==> src/rtl/sparsity_pkg.sv <==
// Shared types for the sparsity blocks: handshake state encoding and vector geometry.
// Used by expand_input; no feature macros.
package sparsity_pkg;

  typedef enum logic [1:0] {
    ST_IDLE = 2'b00,
    ST_BUSY = 2'b01,
    ST_DONE = 2'b10
  } sp_state_t;

  localparam int VEC_LEN = 16;
  localparam int PTR_W   = 4;

endpackage

==> src/rtl/expand_input_if.sv <==
// Bus between the compressed-storage side and the dense tile input: packed values, mask,
// IDLE/BUSY/DONE handshake and the reconstructed dense vector.
interface expand_input_if
  import sparsity_pkg::*;
#(
  parameter int W = 20
);

  logic [VEC_LEN-1:0][W-1:0] i_packed;
  logic [VEC_LEN-1:0]        i_mask;
  logic                      input_ready;
  logic                      output_taken;
  logic [VEC_LEN-1:0][W-1:0] o_im;
  logic [PTR_W:0]            o_count;
  logic [1:0]                state;

  modport master (
    output i_packed, i_mask, input_ready, output_taken,
    input  o_im, o_count, state
  );

  modport slave (
    input  i_packed, i_mask, input_ready, output_taken,
    output o_im, o_count, state
  );

endinterface

==> src/rtl/mask_popcount16.sv <==
// Combinational population count of a 16-bit occupancy mask; result spans 0..16.
module mask_popcount16 (
  input  logic [15:0] mask_i,
  output logic [4:0]  count_o
);

  always_comb begin
    count_o = '0;
    for (int k = 0; k < 16; k++) begin
      count_o = count_o + {4'b0000, mask_i[k]};
    end
  end

endmodule

==> src/rtl/expand_input.sv <==
// Scatters up to 16 packed values back to their dense positions, one position per BUSY cycle.
// EXPAND_EARLY_DONE_EN: leave BUSY once no set mask bits remain above the current position.
module expand_input
  import sparsity_pkg::*;
#(
  parameter int IL = 4,
  parameter int FL = 16
)(
  input  logic          clk,
  input  logic          reset,
  expand_input_if.slave bus
);

  localparam int W = IL + FL;

  sp_state_t                 state_q, state_d;
  logic [VEC_LEN-1:0][W-1:0] packed_q, packed_d;
  logic [VEC_LEN-1:0]        mask_q, mask_d;
  logic [VEC_LEN-1:0][W-1:0] o_im_q, o_im_d;
  logic [PTR_W:0]            o_count_q, o_count_d;
  logic [PTR_W-1:0]          o_ptr_q, o_ptr_d;
  logic [PTR_W:0]            i_ptr_q, i_ptr_d;

  logic [PTR_W:0]            mask_cnt;
  logic                      last_pos;

  mask_popcount16 u_popcount (
    .mask_i  (bus.i_mask),
    .count_o (mask_cnt)
  );

  // Decides whether the position being written this cycle is the final one.
`ifdef EXPAND_EARLY_DONE_EN
  logic [VEC_LEN-1:0] mask_above;

  always_comb begin
    mask_above = mask_q >> ({1'b0, o_ptr_q} + 5'd1);
    last_pos   = (o_ptr_q == PTR_W'(VEC_LEN - 1)) || (mask_above == '0);
  end
`else
  always_comb begin
    last_pos = (o_ptr_q == PTR_W'(VEC_LEN - 1));
  end
`endif

  always_ff @(posedge clk) begin
    if (!reset) begin
      state_q   <= ST_IDLE;
      packed_q  <= '0;
      mask_q    <= '0;
      o_im_q    <= '0;
      o_count_q <= '0;
      o_ptr_q   <= '0;
      i_ptr_q   <= '0;
    end else begin
      state_q   <= state_d;
      packed_q  <= packed_d;
      mask_q    <= mask_d;
      o_im_q    <= o_im_d;
      o_count_q <= o_count_d;
      o_ptr_q   <= o_ptr_d;
      i_ptr_q   <= i_ptr_d;
    end
  end

  always_comb begin
    state_d   = state_q;
    packed_d  = packed_q;
    mask_d    = mask_q;
    o_im_d    = o_im_q;
    o_count_d = o_count_q;
    o_ptr_d   = o_ptr_q;
    i_ptr_d   = i_ptr_q;

    case (state_q)
      ST_IDLE: begin
        if (bus.input_ready) begin
          packed_d  = bus.i_packed;
          mask_d    = bus.i_mask;
          o_im_d    = '0;
          o_count_d = mask_cnt;
          o_ptr_d   = '0;
          i_ptr_d   = '0;
          state_d   = ST_BUSY;
        end
      end

      ST_BUSY: begin
        // Unset positions keep the zero written at accept; i_ptr never passes 16.
        if (mask_q[o_ptr_q]) begin
          o_im_d[o_ptr_q] = packed_q[i_ptr_q[PTR_W-1:0]];
          if (i_ptr_q != 5'(VEC_LEN)) begin
            i_ptr_d = i_ptr_q + 5'd1;
          end
        end
        o_ptr_d = o_ptr_q + 4'd1;
        if (last_pos) begin
          state_d = ST_DONE;
        end
      end

      ST_DONE: begin
        if (bus.output_taken) begin
          state_d = ST_IDLE;
        end
      end

      default: begin
        state_d = ST_IDLE;
      end
    endcase
  end

  assign bus.o_im    = o_im_q;
  assign bus.o_count = o_count_q;
  assign bus.state   = state_q;

endmodule

==> src/flat_wrapper.sv <==
// flat-port wrapper written by rule: the top's interface ports become plain ports
module expand_input_flat import sparsity_pkg::*;
#(
  parameter int IL = 4,
  parameter int FL = 16
)
  (clk, reset, bus_i_packed, bus_i_mask, bus_input_ready, bus_output_taken, bus_o_im, bus_o_count, bus_state);
  expand_input_if #(.W((IL + FL))) bus_i ();
  input  logic clk;
  input  logic reset;
  input wire logic [$bits(bus_i.i_packed)-1:0] bus_i_packed;
  input wire logic [$bits(bus_i.i_mask)-1:0] bus_i_mask;
  input wire logic [$bits(bus_i.input_ready)-1:0] bus_input_ready;
  input wire logic [$bits(bus_i.output_taken)-1:0] bus_output_taken;
  output wire logic [$bits(bus_i.o_im)-1:0] bus_o_im;
  output wire logic [$bits(bus_i.o_count)-1:0] bus_o_count;
  output wire logic [$bits(bus_i.state)-1:0] bus_state;
  assign bus_i.i_packed = bus_i_packed;
  assign bus_i.i_mask = bus_i_mask;
  assign bus_i.input_ready = bus_input_ready;
  assign bus_i.output_taken = bus_output_taken;
  assign bus_o_im = bus_i.o_im;
  assign bus_o_count = bus_i.o_count;
  assign bus_state = bus_i.state;
  expand_input #(.IL(IL), .FL(FL)) u_core (.clk(clk), .reset(reset), .bus(bus_i));
endmodule
==> config.mk <==
export PLATFORM = ihp-sg13g2
export DESIGN_NAME = expand_input_flat
export DESIGN_NICKNAME = d
export VERILOG_FILES = /design/src/rtl/sparsity_pkg.sv /design/src/rtl/expand_input_if.sv /design/src/rtl/mask_popcount16.sv /design/src/rtl/expand_input.sv /design/src/flat_wrapper.sv
export SDC_FILE = /design/constraint.sdc
export NUM_CORES = 1
export LEC_CHECK = 0
export ABC_CLOCK_PERIOD_IN_PS = 6600
export BUFFER_PORTS_ARGS = -buffer_cell sg13g2_buf_1
export CAP_MARGIN = 20
export CORE_UTILIZATION = 28
export DETAILED_ROUTE_END_ITERATION = 8
export PLACE_DENSITY = 0.52
export RECOVER_POWER = 25
export SLEW_MARGIN = 20
export SYNTH_ARGS = -nofsm -noshare
export SYNTH_HDL_FRONTEND = slang
export SYNTH_SLANG_ARGS = --single-unit
==> constraint.sdc <==
create_clock -name clk -period 6.6 [get_ports clk]
set_clock_uncertainty 0.2 [all_clocks]
set_input_delay 1.32 -clock clk [delete_from_list [all_inputs] [get_ports clk]]
set_output_delay 1.32 -clock clk [all_outputs]
set_load 0.02 [all_outputs]
==> ihp-sg13g2_excerpts/config.mk <==
# Some lines of ihp-sg13g2/config.mk
# The design's config.mk overrides what is set with ?=.
export DONT_USE_CELLS += \
sg13g2_lgcp_1 \
sg13g2_sighold \
sg13g2_slgcp_1 \
sg13g2_dfrbp_2
export MIN_ROUTING_LAYER    ?= Metal2
export MAX_ROUTING_LAYER    ?= Metal5
==> ihp-sg13g2_excerpts/tech.lef <==
# Some lines of ihp-sg13g2/lef/sg13g2_tech.lef
LAYER Metal2
  TYPE ROUTING ;
  DIRECTION VERTICAL ;
  PITCH 0.48 ;
  WIDTH 0.20 ;
END Metal2
LAYER Metal3
  TYPE ROUTING ;
  DIRECTION HORIZONTAL ;
  PITCH 0.42 ;
  WIDTH 0.20 ;
END Metal3
LAYER Metal4
  TYPE ROUTING ;
  DIRECTION VERTICAL ;
  PITCH 0.48 ;
  WIDTH 0.20 ;
END Metal4
LAYER Metal5
  TYPE ROUTING ;
  DIRECTION HORIZONTAL ;
  PITCH 0.42 ;
  WIDTH 0.20 ;
END Metal5
# Some lines of ihp-sg13g2/lef/sg13g2_stdcell.lef
SITE CoreSite
  CLASS CORE ;
  SIZE 0.48 BY 3.78 ;
END CoreSite
==> ihp-sg13g2_excerpts/setRC.tcl <==
# Some lines of ihp-sg13g2/setRC.tcl
# Resistance in kohm and capacitance in pF, per um of wire. Final timing uses extracted values instead.
set_layer_rc -layer Metal2 -resistance 2.53519E-03 -capacitance 1.69121E-04
set_layer_rc -layer Metal3 -resistance 1.54329E-03 -capacitance 1.82832E-04
set_layer_rc -layer Metal4 -resistance 6.31424E-04 -capacitance 1.66454E-04
set_layer_rc -layer Metal5 -resistance 6.84051E-04 -capacitance 8.57431E-05
set_wire_rc -signal -resistance 2.07259E-03 -capacitance 1.73072E-04
set_wire_rc -clock -resistance 2.48603E-03 -capacitance 1.44812E-04
==> ihp-sg13g2_excerpts/cells.lib <==
/* Parts of the Liberty data used for synthesis and timing (excerpt, values as in the source).
   Cells: for some kinds of gate, the type with the most instances after synthesis of the first run.
   Some cells of the worst setup path after layout of the first run are included. Delay tables are
   given for some arcs of that path. Everything else is left out. */
/* ihp-sg13g2/lib/sg13g2_stdcell_typ_1p20V_25C.lib */
library (sg13g2_stdcell_typ_1p20V_25C) {
  delay_model : table_lookup;
  capacitive_load_unit (1,pf);
  leakage_power_unit : "1pW";
  time_unit : "1ns";
  voltage_unit : "1V";
  nom_temperature : 25;
  nom_voltage : 1.2;
  operating_conditions (sg13g2_stdcell_typ_1p20V_25C) {
    process : 1;
    temperature : 25;
    voltage : 1.2;
  }
  lu_table_template (TIMING_DELAY_7x7ds1) {
    variable_1 : input_net_transition;
    variable_2 : total_output_net_capacitance;
  }
  cell (sg13g2_a22oi_1) {
    area : 10.8486;
    cell_leakage_power : 138.865;
    pin (Y) {
      direction : "output";
      function : "!((A1*A2)+(B1*B2))";
    }
    pin (A1) {
      direction : "input";
      capacitance : 0.00310361;
      rise_capacitance : 0.00308057;
      fall_capacitance : 0.00312665;
    }
    pin (A2) {
      direction : "input";
      capacitance : 0.00309569;
      rise_capacitance : 0.00314706;
      fall_capacitance : 0.00304433;
    }
    pin (B1) {
      direction : "input";
      capacitance : 0.00303787;
      rise_capacitance : 0.00317505;
      fall_capacitance : 0.0029007;
    }
    pin (B2) {
      direction : "input";
      capacitance : 0.00301539;
      rise_capacitance : 0.00307879;
      fall_capacitance : 0.002952;
    }
  }
  cell (sg13g2_and2_1) {
    area : 9.072;
    pin (X) {
      direction : "output";
      function : "(A*B)";
      timing () {
        related_pin : "B";
        timing_sense : positive_unate;
        timing_type : combinational;
        cell_rise (TIMING_DELAY_7x7ds1) {
          index_1 ("0.0186, 0.0966, 0.174, 0.3294, 0.6408, 1.263, 2.5074");
          index_2 ("0.001, 0.0234, 0.039, 0.0648, 0.108, 0.18, 0.3");
          values ( \
            "0.0708644, 0.139707, 0.183297, 0.254913, 0.374553, 0.573992, 0.906072", \
            "0.101782, 0.171414, 0.21506, 0.286705, 0.406499, 0.60576, 0.938076", \
            "0.12286, 0.19369, 0.237393, 0.309169, 0.428788, 0.628273, 0.960245", \
            "0.153264, 0.226618, 0.270243, 0.341977, 0.461873, 0.661303, 0.993491", \
            "0.194895, 0.275986, 0.319144, 0.390797, 0.510158, 0.709518, 1.04161", \
            "0.249501, 0.343695, 0.388548, 0.460117, 0.57928, 0.778562, 1.11102", \
            "0.321032, 0.436225, 0.485923, 0.559083, 0.679413, 0.879465, 1.2122" \
          );
        }
      }
    }
    pin (A) {
      direction : "input";
      capacitance : 0.00254256;
      rise_capacitance : 0.00254437;
      fall_capacitance : 0.00254074;
    }
    pin (B) {
      direction : "input";
      capacitance : 0.00253612;
      rise_capacitance : 0.0025895;
      fall_capacitance : 0.00248274;
    }
  }
  cell (sg13g2_buf_1) {
    area : 7.2576;
    pin (X) {
      direction : "output";
      function : "A";
      timing () {
        related_pin : "A";
        timing_sense : positive_unate;
        timing_type : combinational;
        cell_rise (TIMING_DELAY_7x7ds1) {
          index_1 ("0.0186, 0.0966, 0.174, 0.3294, 0.6408, 1.263, 2.5074");
          index_2 ("0.001, 0.0234, 0.039, 0.0648, 0.108, 0.18, 0.3");
          values ( \
            "0.0497009, 0.115315, 0.158891, 0.230819, 0.350969, 0.551218, 0.884669", \
            "0.0829743, 0.149228, 0.192875, 0.26469, 0.385024, 0.585176, 0.91895", \
            "0.103788, 0.170779, 0.214343, 0.286279, 0.406452, 0.606907, 0.940268", \
            "0.132908, 0.202704, 0.246186, 0.317797, 0.437829, 0.63809, 0.971759", \
            "0.172056, 0.249008, 0.292117, 0.363637, 0.483223, 0.683356, 1.01661", \
            "0.224761, 0.315172, 0.358203, 0.429152, 0.5489, 0.747993, 1.08054", \
            "0.295565, 0.406667, 0.45348, 0.525325, 0.64542, 0.845755, 1.1786" \
          );
        }
      }
    }
    pin (A) {
      direction : "input";
      capacitance : 0.00226339;
      rise_capacitance : 0.00229273;
      fall_capacitance : 0.00223405;
    }
  }
  cell (sg13g2_dfrbpq_1) {
    area : 48.9888;
    cell_leakage_power : 510.516;
    pin (Q) {
      direction : "output";
      function : "IQ";
    }
    pin (CLK) {
      direction : "input";
      capacitance : 0.00276968;
      rise_capacitance : 0.00296935;
      fall_capacitance : 0.00253673;
    }
    pin (D) {
      direction : "input";
      capacitance : 0.00141962;
      rise_capacitance : 0.00140953;
      fall_capacitance : 0.00142972;
    }
    pin (RESET_B) {
      direction : "input";
      capacitance : 0.00508666;
      rise_capacitance : 0.00509659;
      fall_capacitance : 0.00507838;
    }
    ff (IQ,IQN) {
      clear : "RESET_B'";
      clocked_on : "CLK";
      next_state : "D";
    }
  }
  cell (sg13g2_inv_1) {
    area : 5.4432;
    cell_leakage_power : 63.0032;
    pin (Y) {
      direction : "output";
      function : "!(A)";
      timing () {
        related_pin : "A";
        timing_sense : negative_unate;
        timing_type : combinational;
        cell_rise (TIMING_DELAY_7x7ds1) {
          index_1 ("0.0186, 0.0966, 0.174, 0.3294, 0.6408, 1.263, 2.5074");
          index_2 ("0.001, 0.0234, 0.039, 0.0648, 0.108, 0.18, 0.3");
          values ( \
            "0.0205647, 0.0848969, 0.128137, 0.199515, 0.318905, 0.518173, 0.849492", \
            "0.0398334, 0.127379, 0.172342, 0.243951, 0.363448, 0.563548, 0.894211", \
            "0.0494593, 0.16103, 0.211237, 0.285953, 0.405855, 0.604919, 0.93662", \
            "0.06145, 0.213087, 0.276414, 0.363301, 0.491278, 0.693125, 1.02497", \
            "0.0755205, 0.288689, 0.374069, 0.487653, 0.64212, 0.86334, 1.20383", \
            "0.0904964, 0.386189, 0.508826, 0.663145, 0.869187, 1.1435, 1.52963", \
            "0.103076, 0.507299, 0.680755, 0.904929, 1.19043, 1.56201, 2.05537" \
          );
        }
      }
    }
    pin (A) {
      direction : "input";
      capacitance : 0.00286745;
      rise_capacitance : 0.0029192;
      fall_capacitance : 0.00281571;
    }
  }
  cell (sg13g2_nor2_1) {
    area : 7.2576;
    cell_leakage_power : 82.9235;
    pin (Y) {
      direction : "output";
      function : "!(A+B)";
    }
    pin (A) {
      direction : "input";
      capacitance : 0.00304068;
      rise_capacitance : 0.00301218;
      fall_capacitance : 0.00306918;
    }
    pin (B) {
      direction : "input";
      capacitance : 0.00291906;
      rise_capacitance : 0.00299277;
      fall_capacitance : 0.00284534;
    }
  }
}
# Use of the excerpt's cells after synthesis of the first run
# synth_cell_usage
cell_type,count,area_um2
dfrbpq_1,672,32920.5
a22oi_1,661,7170.9
inv_1,348,1894.2
nor2_1,346,2511.1
buf_1,269,1952.3
and2_1,11,99.8
other types (32),308,6141.7
total,2615,52690.6

# Slew, load and delay along the final worst setup path of the first run
# With extracted wires. A load is pins plus wire; the timer also models wire resistance, so a delay can differ from the table's value at that load.
# layout_launch
path_type,input to register
input_arrival_ns,1.3200
# layout_path_arcs
cell_type,arc,edge_in_out,wire_delay_in_ns,input_slew_ns,fanout,output_load_pF,cell_delay_ns,t_out_ns
buf_1,A -> X,rise -> rise,0.0001,0.0002,2,0.0279,0.1192,1.4393
inv_1,A -> Y,rise -> fall,0.0013,0.1196,2,0.0069,0.0651,1.5057
nor3_1,C -> Y,fall -> rise,0.0000,0.0443,3,0.0124,0.1661,1.6718
and2_1,B -> X,rise -> rise,0.0001,0.1878,5,0.0525,0.2768,1.9488
buf_1,A -> X,rise -> rise,0.0012,0.2192,5,0.0438,0.2362,2.1861
buf_1,A -> X,rise -> rise,0.0016,0.1838,8,0.0454,0.2334,2.4210
buf_1,A -> X,rise -> rise,0.0014,0.1901,8,0.0345,0.2048,2.6272
buf_1,A -> X,rise -> rise,0.0006,0.1469,8,0.0334,0.1911,2.8189
buf_1,A -> X,rise -> rise,0.0004,0.1423,8,0.0364,0.1979,3.0172
buf_1,A -> X,rise -> rise,0.0004,0.1539,8,0.0350,0.1972,3.2148
a22oi_1,B1 -> Y,rise -> fall,0.0008,0.1487,1,0.0056,0.0995,3.3151
inv_1,A -> Y,fall -> rise,0.0001,0.0715,1,0.0025,0.0390,3.3542
# layout_path_end
t_arrival_ns,3.3542
t_required_ns,6.6339
setup_slack_ns,3.2798

==> summary.md, run 1 <==
| Metric | Value |
|---|---|
| Status | finished with violations |
| Failing checks | fanout limit |
| Worst slew margin | 0.6874 |
| Die width | 468.9 um |
| Top-Level Pins | 667 |
| Clock Sinks | 672 |
| Worst Path Max Fanout | 8 |
| Min Hold Slack | 0.09922 ns |
| Postcts setup bufs | 0 |
| Reg2reg end | u_core.bus.o_im[101] |
| Nature of the critical path startpoint | primary input |
| First-pass GRT wire length | 223.5 mm |
| Finished Core Util | 0.3619 |
| Worst min-delay path class | reg -> reg |
| Critical Path End | u_core.packed_q[66] |
| Initial Util | 0.2822 |
| Post-synthesis simple-gate area fraction | 0.06715 |
| Clock buffer count from CTS | 101 |
| TNS Setup | 0 ns |
| Pre-antenna DRT Iters | 5 |
| Achievable frequency | 0.3012 GHz |
| Pwr per Cell Area | 150.5 nW/um2 |
| Std-Cell Core Area | 186,800 um2 |
| Die Y-Extent | 468.9 um |
| XOR/XNOR share of the synthesized area | 0.004959 |
| Pwr Total | 0.01017 W |
| Worst EP arrival | 3.35 ns |
| Die ar. | 219,900 um2 |
| Hpwl dp | 132.5 mm |
| Distinct cells, synth | 38 |
| Main combinational cell family by area after synthesis | compound AO/OA/AOI/OAI gates |
| Routed wire per std cell | 39.57 um |
| Crit Path Class | in -> reg |
| Post-Route WL | 161.9 mm |
| Root Buffer | buf_16 |
| Final setup viols | 0 |
| Largest net degree at the start of global routing | 17 |
| Worst r2r path cells | 9 |
| LEAKAGE | 7759 nW |
| Syn_area_per_cell | 20.16 um2 |
| Slew @ Worst Pin | 0.7838 ns |
| Syn-to-layout area delta | 28.21% |
| Critical path required time | 6.63 ns |
| Slew Viols, Final | 0 |
| Clock transition at the registers of the reported paths | 0.03 ns |
| Compound-cell area share of the yosys netlist | 0.1470 |
| VDD IR-drop max | 0.004711 V |
| CP endpoint kind | flop |
| Row count | 114 |
| Routed via count | 23,480 |
| Post-route insts no fill | 4,091 |
| RSZ-0062 raised after global routing | false |
| CTS tree | built |
| Max-fanout violation count | 1 |
| Gr ovfl total | 0 |
| Drt first-iter violations | 1,087 |
| Vias in the first global route | 24,920 |
| Final min period | 3.320 ns |
| Cts repair resizes | 0 |
| Synth warn | 1 |
| Htree depth | 4 |
| Antenna violations before repair | 3 |
| IO buf count | 666 |
| Cells after Synth | 2,615 |
| Crit path launch | bus_input_ready |
| Placed insts | 3,978 |
| R2r startpoint | u_core.i_ptr_q[0] |
| Register area share after synthesis | 0.6248 |
| Area share of the largest cell type after synthesis | 0.6248 |
| Max Cap Viol | 0 |
| Vias/cell | 5.739 |
| # hold bufs at CTS | 0 |
| Number of synthesized register bits | 672 |
| Total GRT Usage | 0.09317 |
| Antenna cells | 0 |
| Main synth FF type | dfrbpq_1 |
| Mux share of post-synthesis cell area | 0.07734 |
| Worst skew pair latency | 0.38 ns |
| Final Hold Viols | 0 |
| CTS max path bufs | 3 |
| # Taps | 0 |
| Synth area leader | dfrbpq_1 |
| Final period util | 0.5031 |
| Routed Antenna Nets | 0 |
| Reg2Reg Setup Slack | 3.34 ns |
| Residual DRC | 0 |
| GPL Wtd Cong | 0.6280 |
| Ranking of synthesized cells by area | dfrbpq_1, a22oi_1, mux4_1, nor2_1, buf_1 |
| Mapped cell area | 52,720 um2 |
| Final nets | 4,421 |
| Share of cells above drive strength 1 | 0.03007 |
==> cells by family (layout without fill, tap and decap cells) <==
kind of cell    Yosys count  in the layout
compound gates          720            720
xor+xnor                 18             18
buf+inv                 637           1442
flops                   672            672
mux                     109            109
other cells               1            672
simple gates            458            458
==> cells in the final DEF, fill, tap and decap left out, types with 3 or more instances in the layout <==
master	instances
buf_1	979
dfrbpq_1	672
tiehi	672
a22oi_1	661
inv_1	348
nor2_1	346
buf_16	113
mux4_1	105
nand2_1	38
o21ai_1	38
xnor2_1	18
nor3_1	14
a21oi_1	12
and2_1	11
nand3_1	10
nand2b_1	9
nand4_1	5
a21o_1	5
or2_1	4
nor4_1	4
nor2b_1	4
and4_1	3
mux2_1	3
a221oi_1	3
==> routing by layer <==
layer   wire length, um  track usage
Metal4             2338     0.001828
Metal2            77000       0.2017
Metal3            82140       0.1705
Metal5              403    0.0003069
==> worst min path at each step <==
stage                               start                     to  slack (ns)  depth (start not counted)
finish               u_core.bus.o_im[134]   u_core.bus.o_im[134]         0.1                          2
global route          u_core.bus.o_im[94]    u_core.bus.o_im[94]        0.11                          2
CTS                   u_core.bus.o_im[95]    u_core.bus.o_im[95]        0.10                          2
detailed placement    u_core.bus.o_im[95]    u_core.bus.o_im[95]        0.09                          2
global placement    u_core.bus.o_count[1]  u_core.bus.o_count[1]        0.08                          2
floorplan            u_core.packed_q[100]   u_core.packed_q[100]        0.09                          2
==> synthesized netlist by cell type (all sizes together) (10+ instances only) <==
library cell and count:
dfrbpq 672, a22oi 661, inv 348, nor2 347, buf 289, mux4 105
nand2 38, o21ai 38, xnor2 18, nor3 15, a21oi 13, and2 11
nand3 10
==> state kept, by name, indices dropped and copies added (netlist names) <==
register,count
u_core.bus.o_im,320
u_core.packed_q,320
u_core.mask_q,16
u_core.bus.o_count,5
u_core.i_ptr_q,5
u_core.o_ptr_q,4
u_core.bus.state,2
==> cell type report <==
class	count	area, um2
tie cells	672	4877
fillers	11810	119200
flip-flops and latches	672	32920
inverters	348	1894
clock buffers	113	5126
multi-input cells	1305	15650
repair buffers	981	7123
==> critical path: stages <==
cell and delay (ns):
buf_1 0.12, inv_1 0.07, nor3_1 0.17, and2_1 0.28, buf_1 0.24, buf_1 0.23, buf_1 0.20, buf_1 0.19
buf_1 0.20, buf_1 0.20, a22oi_1 0.10, inv_1 0.04
==> through the flow <==
| step | instance area, um2 | setup WS (ns) |
|---|---|---|
| detailed placement | 62460 | 2.840 |
| CTS | 67590 | 3.122 |
| finish | 67590 | 3.280 |
| floorplan | 57590 | 3.492 |
| global placement | 62460 | 2.897 |
| global route | 67590 | 3.085 |
==> power breakdown <==
part           total, W  internal [W]  switching, W
Sequential      0.00576       0.00570     0.0000558
Clock           0.00380       0.00248       0.00131
Combinational  0.000618      0.000196      0.000421
Total            0.0102       0.00838       0.00179
(Power assumes the default switching activity.)
==> inputs of run 2 (changes only) <==
--- a/config.mk
+++ b/config.mk
@@ -5,7 +5,8 @@
 export SDC_FILE = /design/constraint.sdc
 export NUM_CORES = 1
 export LEC_CHECK = 0
-export ABC_CLOCK_PERIOD_IN_PS = 6600
+export ABC_AREA = 1
+export ABC_CLOCK_PERIOD_IN_PS = 3100
 export BUFFER_PORTS_ARGS = -buffer_cell sg13g2_buf_1
 export CAP_MARGIN = 20
 export CORE_UTILIZATION = 28
==> constraint.sdc (replaced) <==
create_clock -name clk -period 3.1 [get_ports clk]
set_clock_uncertainty 0.2 [all_clocks]
set_input_delay 0.62 -clock clk [delete_from_list [all_inputs] [get_ports clk]]
set_output_delay 0.62 -clock clk [all_outputs]
set_load 0.02 [all_outputs]
==> run 2 against run 1 <==
The run still ends with fanout limit unresolved. Wire length increased by 5.6%. First-iteration DRC count increased by 16%. Hold slack got worse by 0.0069 ns. Flip-flop and latch count unchanged.
==> summary.md, run 2 <==
| Metric | Value |
|---|---|
| Crit path max-delay family | simple AND/OR/NAND/NOR gates |
| Residual DRC | 0 |
| Worst min-delay path class | reg -> reg |
| Buf/Inv on CP | 3 |
| DP Area | 65,130 um2 |
| Row count | 116 |
| Antenna violations before repair | 0 |
| Std-Cell Core Area | 192,600 um2 |
| Vias/cell | 5.406 |
| Top-Level Pins | 667 |
| Die ar. | 225,500 um2 |
| Critical path's largest stage delay | 0.42 ns |
| # Taps | 0 |
| Syn_area_per_cell | 16.42 um2 |
| Sw frac | 0.1894 |
| Internal Pwr Total | 0.01793 W |
| Failing checks | fanout limit |
| Drt first-iter violations | 1,256 |
| IO buf count | 666 |
| Area share of the largest cell type after synthesis | 0.6077 |
| Crit path launch | u_core.o_ptr_q[0] |
| Gr ovfl total | 0 |
| Cells after Synth | 3,300 |
| Most frequent cells in the layout | buf_1, dfrbpq_1, tiehi |
| Distinct cells, synth | 27 |
| Slew Viols, Final | 0 |
| CP endpoint kind | flop |
| Root Buffer | buf_16 |
| Worst EP arrival | 2.82 ns |
| Mapped cell area | 54,180 um2 |
| Slew @ Worst Pin | 0.7079 ns |
| Post-Route WL | 171.0 mm |
| Number of synthesized register bits | 672 |
| Initial Util | 0.2814 |
| VDD IR-drop max | 0.004765 V |
| Wl on Metal2 | 81.04 mm |
| First-pass GRT wire length | 235.8 mm |
| Synth area leader | dfrbpq_1 |
| Final min period | 2.795 ns |
| Place WS | 0.1681 ns |
| Critical path required time | 3.12 ns |
| Seq pwr share | 0.554 |
| Routed Antenna Nets | 0 |
| Worst Min Path Start | u_core.bus.o_count[3] |
| CP cell instances | nand2_1 -> inv_1 -> a22oi_1 -> a21oi_1 -> a221oi_1 -> nand3_1 -> nand2_1 -> buf_1 -> nor2b_1 -> buf_1 -> a22oi_1 -> nor2_1 |
| Routed wire per std cell | 35.03 um |
| Worst slew margin | 0.7177 |
| Htree depth | 4 |
| Final period util | 0.9017 |
| Pwr Total | 0.02213 W |
| Pre-antenna DRT Iters | 5 |
| Most common cell in the netlist | dfrbpq_1 |
| Final nets | 5,212 |
| Max Cap Viol | 0 |
| Final worst slack | 0.3047 ns |
| Metal3 Wirelength | 86.13 mm |
| Antenna cells | 0 |
| Achievable frequency | 0.3577 GHz |
| Total GRT Usage | 0.09595 |
| TNS Setup | 0 ns |
| Commonest non-fill, non-tap cell in the layout | buf_1 |
| Clock Sinks | 672 |
| Pwr per Cell Area | 314.8 nW/um2 |
| Post-route cell area | 70,280 um2 |
| # hold bufs at CTS | 0 |
| Worst skew pair latency | 0.36 ns |
| Metal4 Routed Length | 3.599 mm |
| CTS max path bufs | 3 |
| R2r startpoint | u_core.o_ptr_q[0] |
| CTS tree | built |
| Synth warn | 1 |
| Crit Path Class | reg -> reg |
| Die Y-Extent | 474.9 um |
| RSZ-0062 raised after global routing | true |
| Ranking of synthesized cells by area | dfrbpq_1, nand2_1, a22oi_1, o21ai_1, inv_1 |
| Share of cells above drive strength 1 | 0.04404 |
| Sw Pwr | 0.004192 W |
| Worst Path Max Fanout | 8 |
| Post-synth top cells | dfrbpq_1, nand2_1, inv_1 |
| Clock transition at the registers of the reported paths | 0.03 ns |
| Nature of the critical path startpoint | flop |
| Clock Power Share | 0.364 |
| Fill cells | 12,430 |
| Postcts setup bufs | 0 |
| Main synth FF type | dfrbpq_1 |
| Status | finished with violations |
| Comb power frac | 0.082 |
| Vias in the first global route | 27,920 |
| Final setup viols | 0 |
| LEAKAGE | 7931 nW |
| Cts repair resizes | 0 |
| Hpwl dp | 141.9 mm |
| Largest net degree at the start of global routing | 17 |
| Routed via count | 26,390 |
| Register area share after synthesis | 0.6077 |
| Slowest CP cell | nor2b_1 |
| Max-fanout violation count | 1 |
| Final Hold Viols | 0 |
| Die width | 474.9 um |
| GPL Wtd Cong | 0.5840 |
| Syn-to-layout area delta | 29.71% |
| Clock buffer count from CTS | 101 |
run 2: cells by family after synthesis:
family          synth area share
compound gates            0.1673
xor+xnor                0.002947
buf+inv                  0.07975
other cells            0.0001340
simple gates              0.1421
flops                     0.6077
run 2: power by group through the flow:
stage                     clock, W  combinational (W)  sequential (W)
after global placement           0            0.00181          0.0124
after global routing       0.00844            0.00204          0.0123
after floorplan                  0           0.000945          0.0123
after CTS                  0.00812            0.00182          0.0123
after detailed placement         0            0.00182          0.0124
final                      0.00806            0.00181          0.0123
run 2: final cells by class:
type | instances | area [um2] | share of cell area
flip-flops and latches | 672 | 32920 | 0.4684
multi-input cells | 1960 | 16960 | 0.2413
repair buffers | 1081 | 8305 | 0.1182
clock buffers | 113 | 5126 | 0.07293
tie cells | 672 | 4877 | 0.06939
inverters | 384 | 2092 | 0.02977
run 2: metal layers:
layer,GRT usage,part of all wire,vias to the layer above
Metal1,-,-,13880
Metal2,0.2084,0.47,12150
Metal3,0.1741,0.50,357
Metal4,0.002850,0.021,8
Metal5,0.0004539,0.0014,-
run 2: per-stage QoR:
step,instances,util,hold slack [ns]
after floorplan,3971,-,0.06748
after global placement,4769,0.3382,0.08772
after detailed placement,4769,0.3382,0.08878
after CTS,4882,0.3648,0.09780
after global routing,4882,0.3649,0.1083
final,4882,0.3649,0.09232
run 2: worst paths after layout:
kind / end / slack (ns) / cells past startpoint
min reg2reg: u_core.bus.o_count[3] / 0.09 / 2
min: u_core.bus.o_count[3] / 0.09 / 2
max: u_core.bus.o_im[263] / 0.30 / 12
max reg2reg: u_core.bus.o_im[263] / 0.30 / 12
run 2: worst min-delay path, stage by stage (launching register included):
cell and delay [ns]:
dfrbpq_1 0.18, nand2_1 0.04, nand2_1 0.04
==> inputs of run 3 (changes only) <==
--- a/config.mk
+++ b/config.mk
@@ -9,9 +9,9 @@
 export ABC_CLOCK_PERIOD_IN_PS = 3100
 export BUFFER_PORTS_ARGS = -buffer_cell sg13g2_buf_1
 export CAP_MARGIN = 20
-export CORE_UTILIZATION = 28
+export CORE_UTILIZATION = 55
 export DETAILED_ROUTE_END_ITERATION = 8
-export PLACE_DENSITY = 0.52
+export PLACE_DENSITY = 0.87
 export RECOVER_POWER = 25
 export SLEW_MARGIN = 20
 export SYNTH_ARGS = -nofsm -noshare
==> run 3 against run 2 <==
The run still ends with fanout limit unresolved. Critical path depth is the same. Power fell by 0.59%. Final area is 0.59% lower. Setup slack lost 0.072 ns. Core utilization increased by 35 points. Fmax decreased by 2.5%. Combinational power shrank 3%. Final cell count decreased by 0.49%. Global-route usage increased by 7.2 points. Critical path type unchanged. Critical endpoint is now u_core.bus.o_im[25]. Highest routed layer unchanged.
==> summary.md, run 3 (synthesis results as in run 2) <==
| Metric | Value |
|---|---|
| Status | finished with violations |
| Failing checks | fanout limit |
| Worst slew margin | 0.6873 |
| Worst r2r path cells | 12 |
| Comb power frac | 0.079 |
| Post-Route WL | 162.3 mm |
| Std-Cell Core Area | 97,150 um2 |
| GR Util Metal4 | 0.01708 |
| GPL Wtd Cong | 0.6032 |
| Metal4 Routed Length | 16.36 mm |
| # hold bufs at CTS | 0 |
| Clock transition at the registers of the reported paths | 0.03 ns |
| Metal2 usage | 0.4026 |
| Gr ovfl total | 0 |
| Worst Path Max Fanout | 8 |
| Max Cap Viol | 0 |
| Internal Pwr Total | 0.01788 W |
| CTS max path bufs | 3 |
| Final Hold Viols | 0 |
| Antenna cells | 0 |
| GR Util Metal3 | 0.2629 |
| Pwr Total | 0.02200 W |
| # Taps | 0 |
| WHS Endpoint | u_core.bus.o_count[3] |
| Vias in the first global route | 28,450 |
| Slowest CP cell | nor3_1 |
| Initial Util | 0.5577 |
| CP endpoint kind | flop |
| Largest net degree at the start of global routing | 17 |
| CTS tree | built |
| Reg2Reg Setup Slack | 0.23 ns |
| Metal3 Wirelength | 71.47 mm |
| Hold path depth | 2 |
| Cts repair resizes | 0 |
| Htree depth | 4 |
| Critical path required time | 3.12 ns |
| Vias/cell | 6.107 |
| LEAKAGE | 2177 nW |
| Die ar. | 121,700 um2 |
| Min Hold Slack | 0.08901 ns |
| Commonest non-fill, non-tap cell in the layout | buf_1 |
| Antenna violations before repair | 0 |
| R2r startpoint | u_core.o_ptr_q[0] |
| CP cell instances | nand2_1 -> inv_1 -> a22oi_1 -> a21oi_1 -> a221oi_1 -> nand3_1 -> nand2_1 -> buf_1 -> nor3_1 -> buf_2 -> a22oi_1 -> nor2_1 |
| VDD IR-drop max | 0.005258 V |
| Clock buffer count from CTS | 101 |
| Share of cells above drive strength 1 | 0.03664 |
| Residual DRC | 0 |
| Die Y-Extent | 348.9 um |
| Routed wire per std cell | 33.41 um |
| RSZ-0062 raised after global routing | false |
| Crit Path Class | reg -> reg |
| Final nets | 5,188 |
| Hpwl dp | 124.8 mm |
| Worst skew pair latency | 0.34 ns |
| Final period util | 0.9249 |
| Routed Antenna Nets | 0 |
| Total GRT Usage | 0.1680 |
| Final setup viols | 0 |
| Root Buffer | buf_16 |
| Pwr per Cell Area | 314.8 nW/um2 |
| Critical path's largest stage delay | 0.62 ns |
| Postcts setup bufs | 0 |
| Seq pwr share | 0.558 |
| Most frequent cells in the layout | buf_1, dfrbpq_1, tiehi |
| Sw Pwr | 0.004113 W |
| Slew @ Worst Pin | 0.7840 ns |
| Sw frac | 0.1870 |
| Syn-to-layout area delta | 28.95% |
| TNS Setup | 0 ns |
| Routed via count | 29,670 |
| Crit path launch | u_core.o_ptr_q[0] |
| Slew Viols, Final | 0 |
| Clock Sinks | 672 |
| Clock Power Share | 0.363 |
| Achievable frequency | 0.3488 GHz |
| Worst Min Path Start | u_core.bus.o_count[3] |
| Gr busiest metal | Metal2 |
| Top-Level Pins | 667 |
| Die width | 348.9 um |
| Nature of the critical path startpoint | flop |
| Worst EP arrival | 2.88 ns |
| Worst min-delay path class | reg -> reg |
| Row count | 82 |
| Wl on Metal2 | 73.06 mm |
| Reg2reg end | u_core.bus.o_im[25] |
| Pre-antenna DRT Iters | 5 |
| IO buf count | 666 |
| Drt first-iter violations | 3,200 |
| First-pass GRT wire length | 230.8 mm |
| Max-fanout violation count | 1 |
| Final min period | 2.867 ns |
## run 3: final cells by class
cell class | count | area (um2)
Clock buffer | 113 | 5126
Fill cell | 4039 | 27290
Sequential cell | 672 | 32920
Timing Repair Buffer | 1057 | 7916
Tie cell | 672 | 4877
Inverter | 384 | 2092
Multi-Input combinational cell | 1960 | 16940
## run 3: worst max-delay path by stage
stage                                       end  slack, ns
after CTS                   u_core.bus.o_im[24]       0.35
after floorplan           u_core.bus.o_count[3]       0.84
final                       u_core.bus.o_im[25]       0.23
after global routing        u_core.bus.o_im[24]       0.09
after detailed placement    u_core.bus.o_im[21]       0.42
after global placement     u_core.bus.o_im[164]       0.49
## run 3: power groups by stage
stage                     Combinational [W]  Sequential (W)  Clock, W
final                               0.00175          0.0123   0.00798
after global routing                0.00189          0.0123   0.00821
after CTS                           0.00168          0.0123   0.00792
after detailed placement            0.00165          0.0124         0
after global placement              0.00161          0.0123         0
after floorplan                    0.000945          0.0123         0
## run 3: worst max-delay path: cells and delay by family, from the launching register on
family	cells	cell delay (ns)
AND/OR/NAND/NOR	5	1.24
buffers and inverters	3	0.72
AO/OA/AOI/OAI	4	0.35
flip-flops	1	0.22
## run 3: metrics by stage
stage | worst slack (ns) | utilization | cell area, um2 | instances
global placement | 0.4949 | 0.6662 | 64730 | 4743
detailed placement | 0.4161 | 0.6664 | 64740 | 4745
finish | 0.2327 | 0.7191 | 69870 | 4858
floorplan | 0.8411 | - | 59050 | 3971
CTS | 0.3530 | 0.7191 | 69870 | 4858
global route | 0.09486 | 0.7191 | 69870 | 4858
## run 3: routing by layer
layer / vias to the layer above / part of all wire
Metal5: - / 0.0086
Metal1: 13850 / -
Metal2: 13630 / 0.45
Metal4: 104 / 0.10
Metal3: 2087 / 0.44
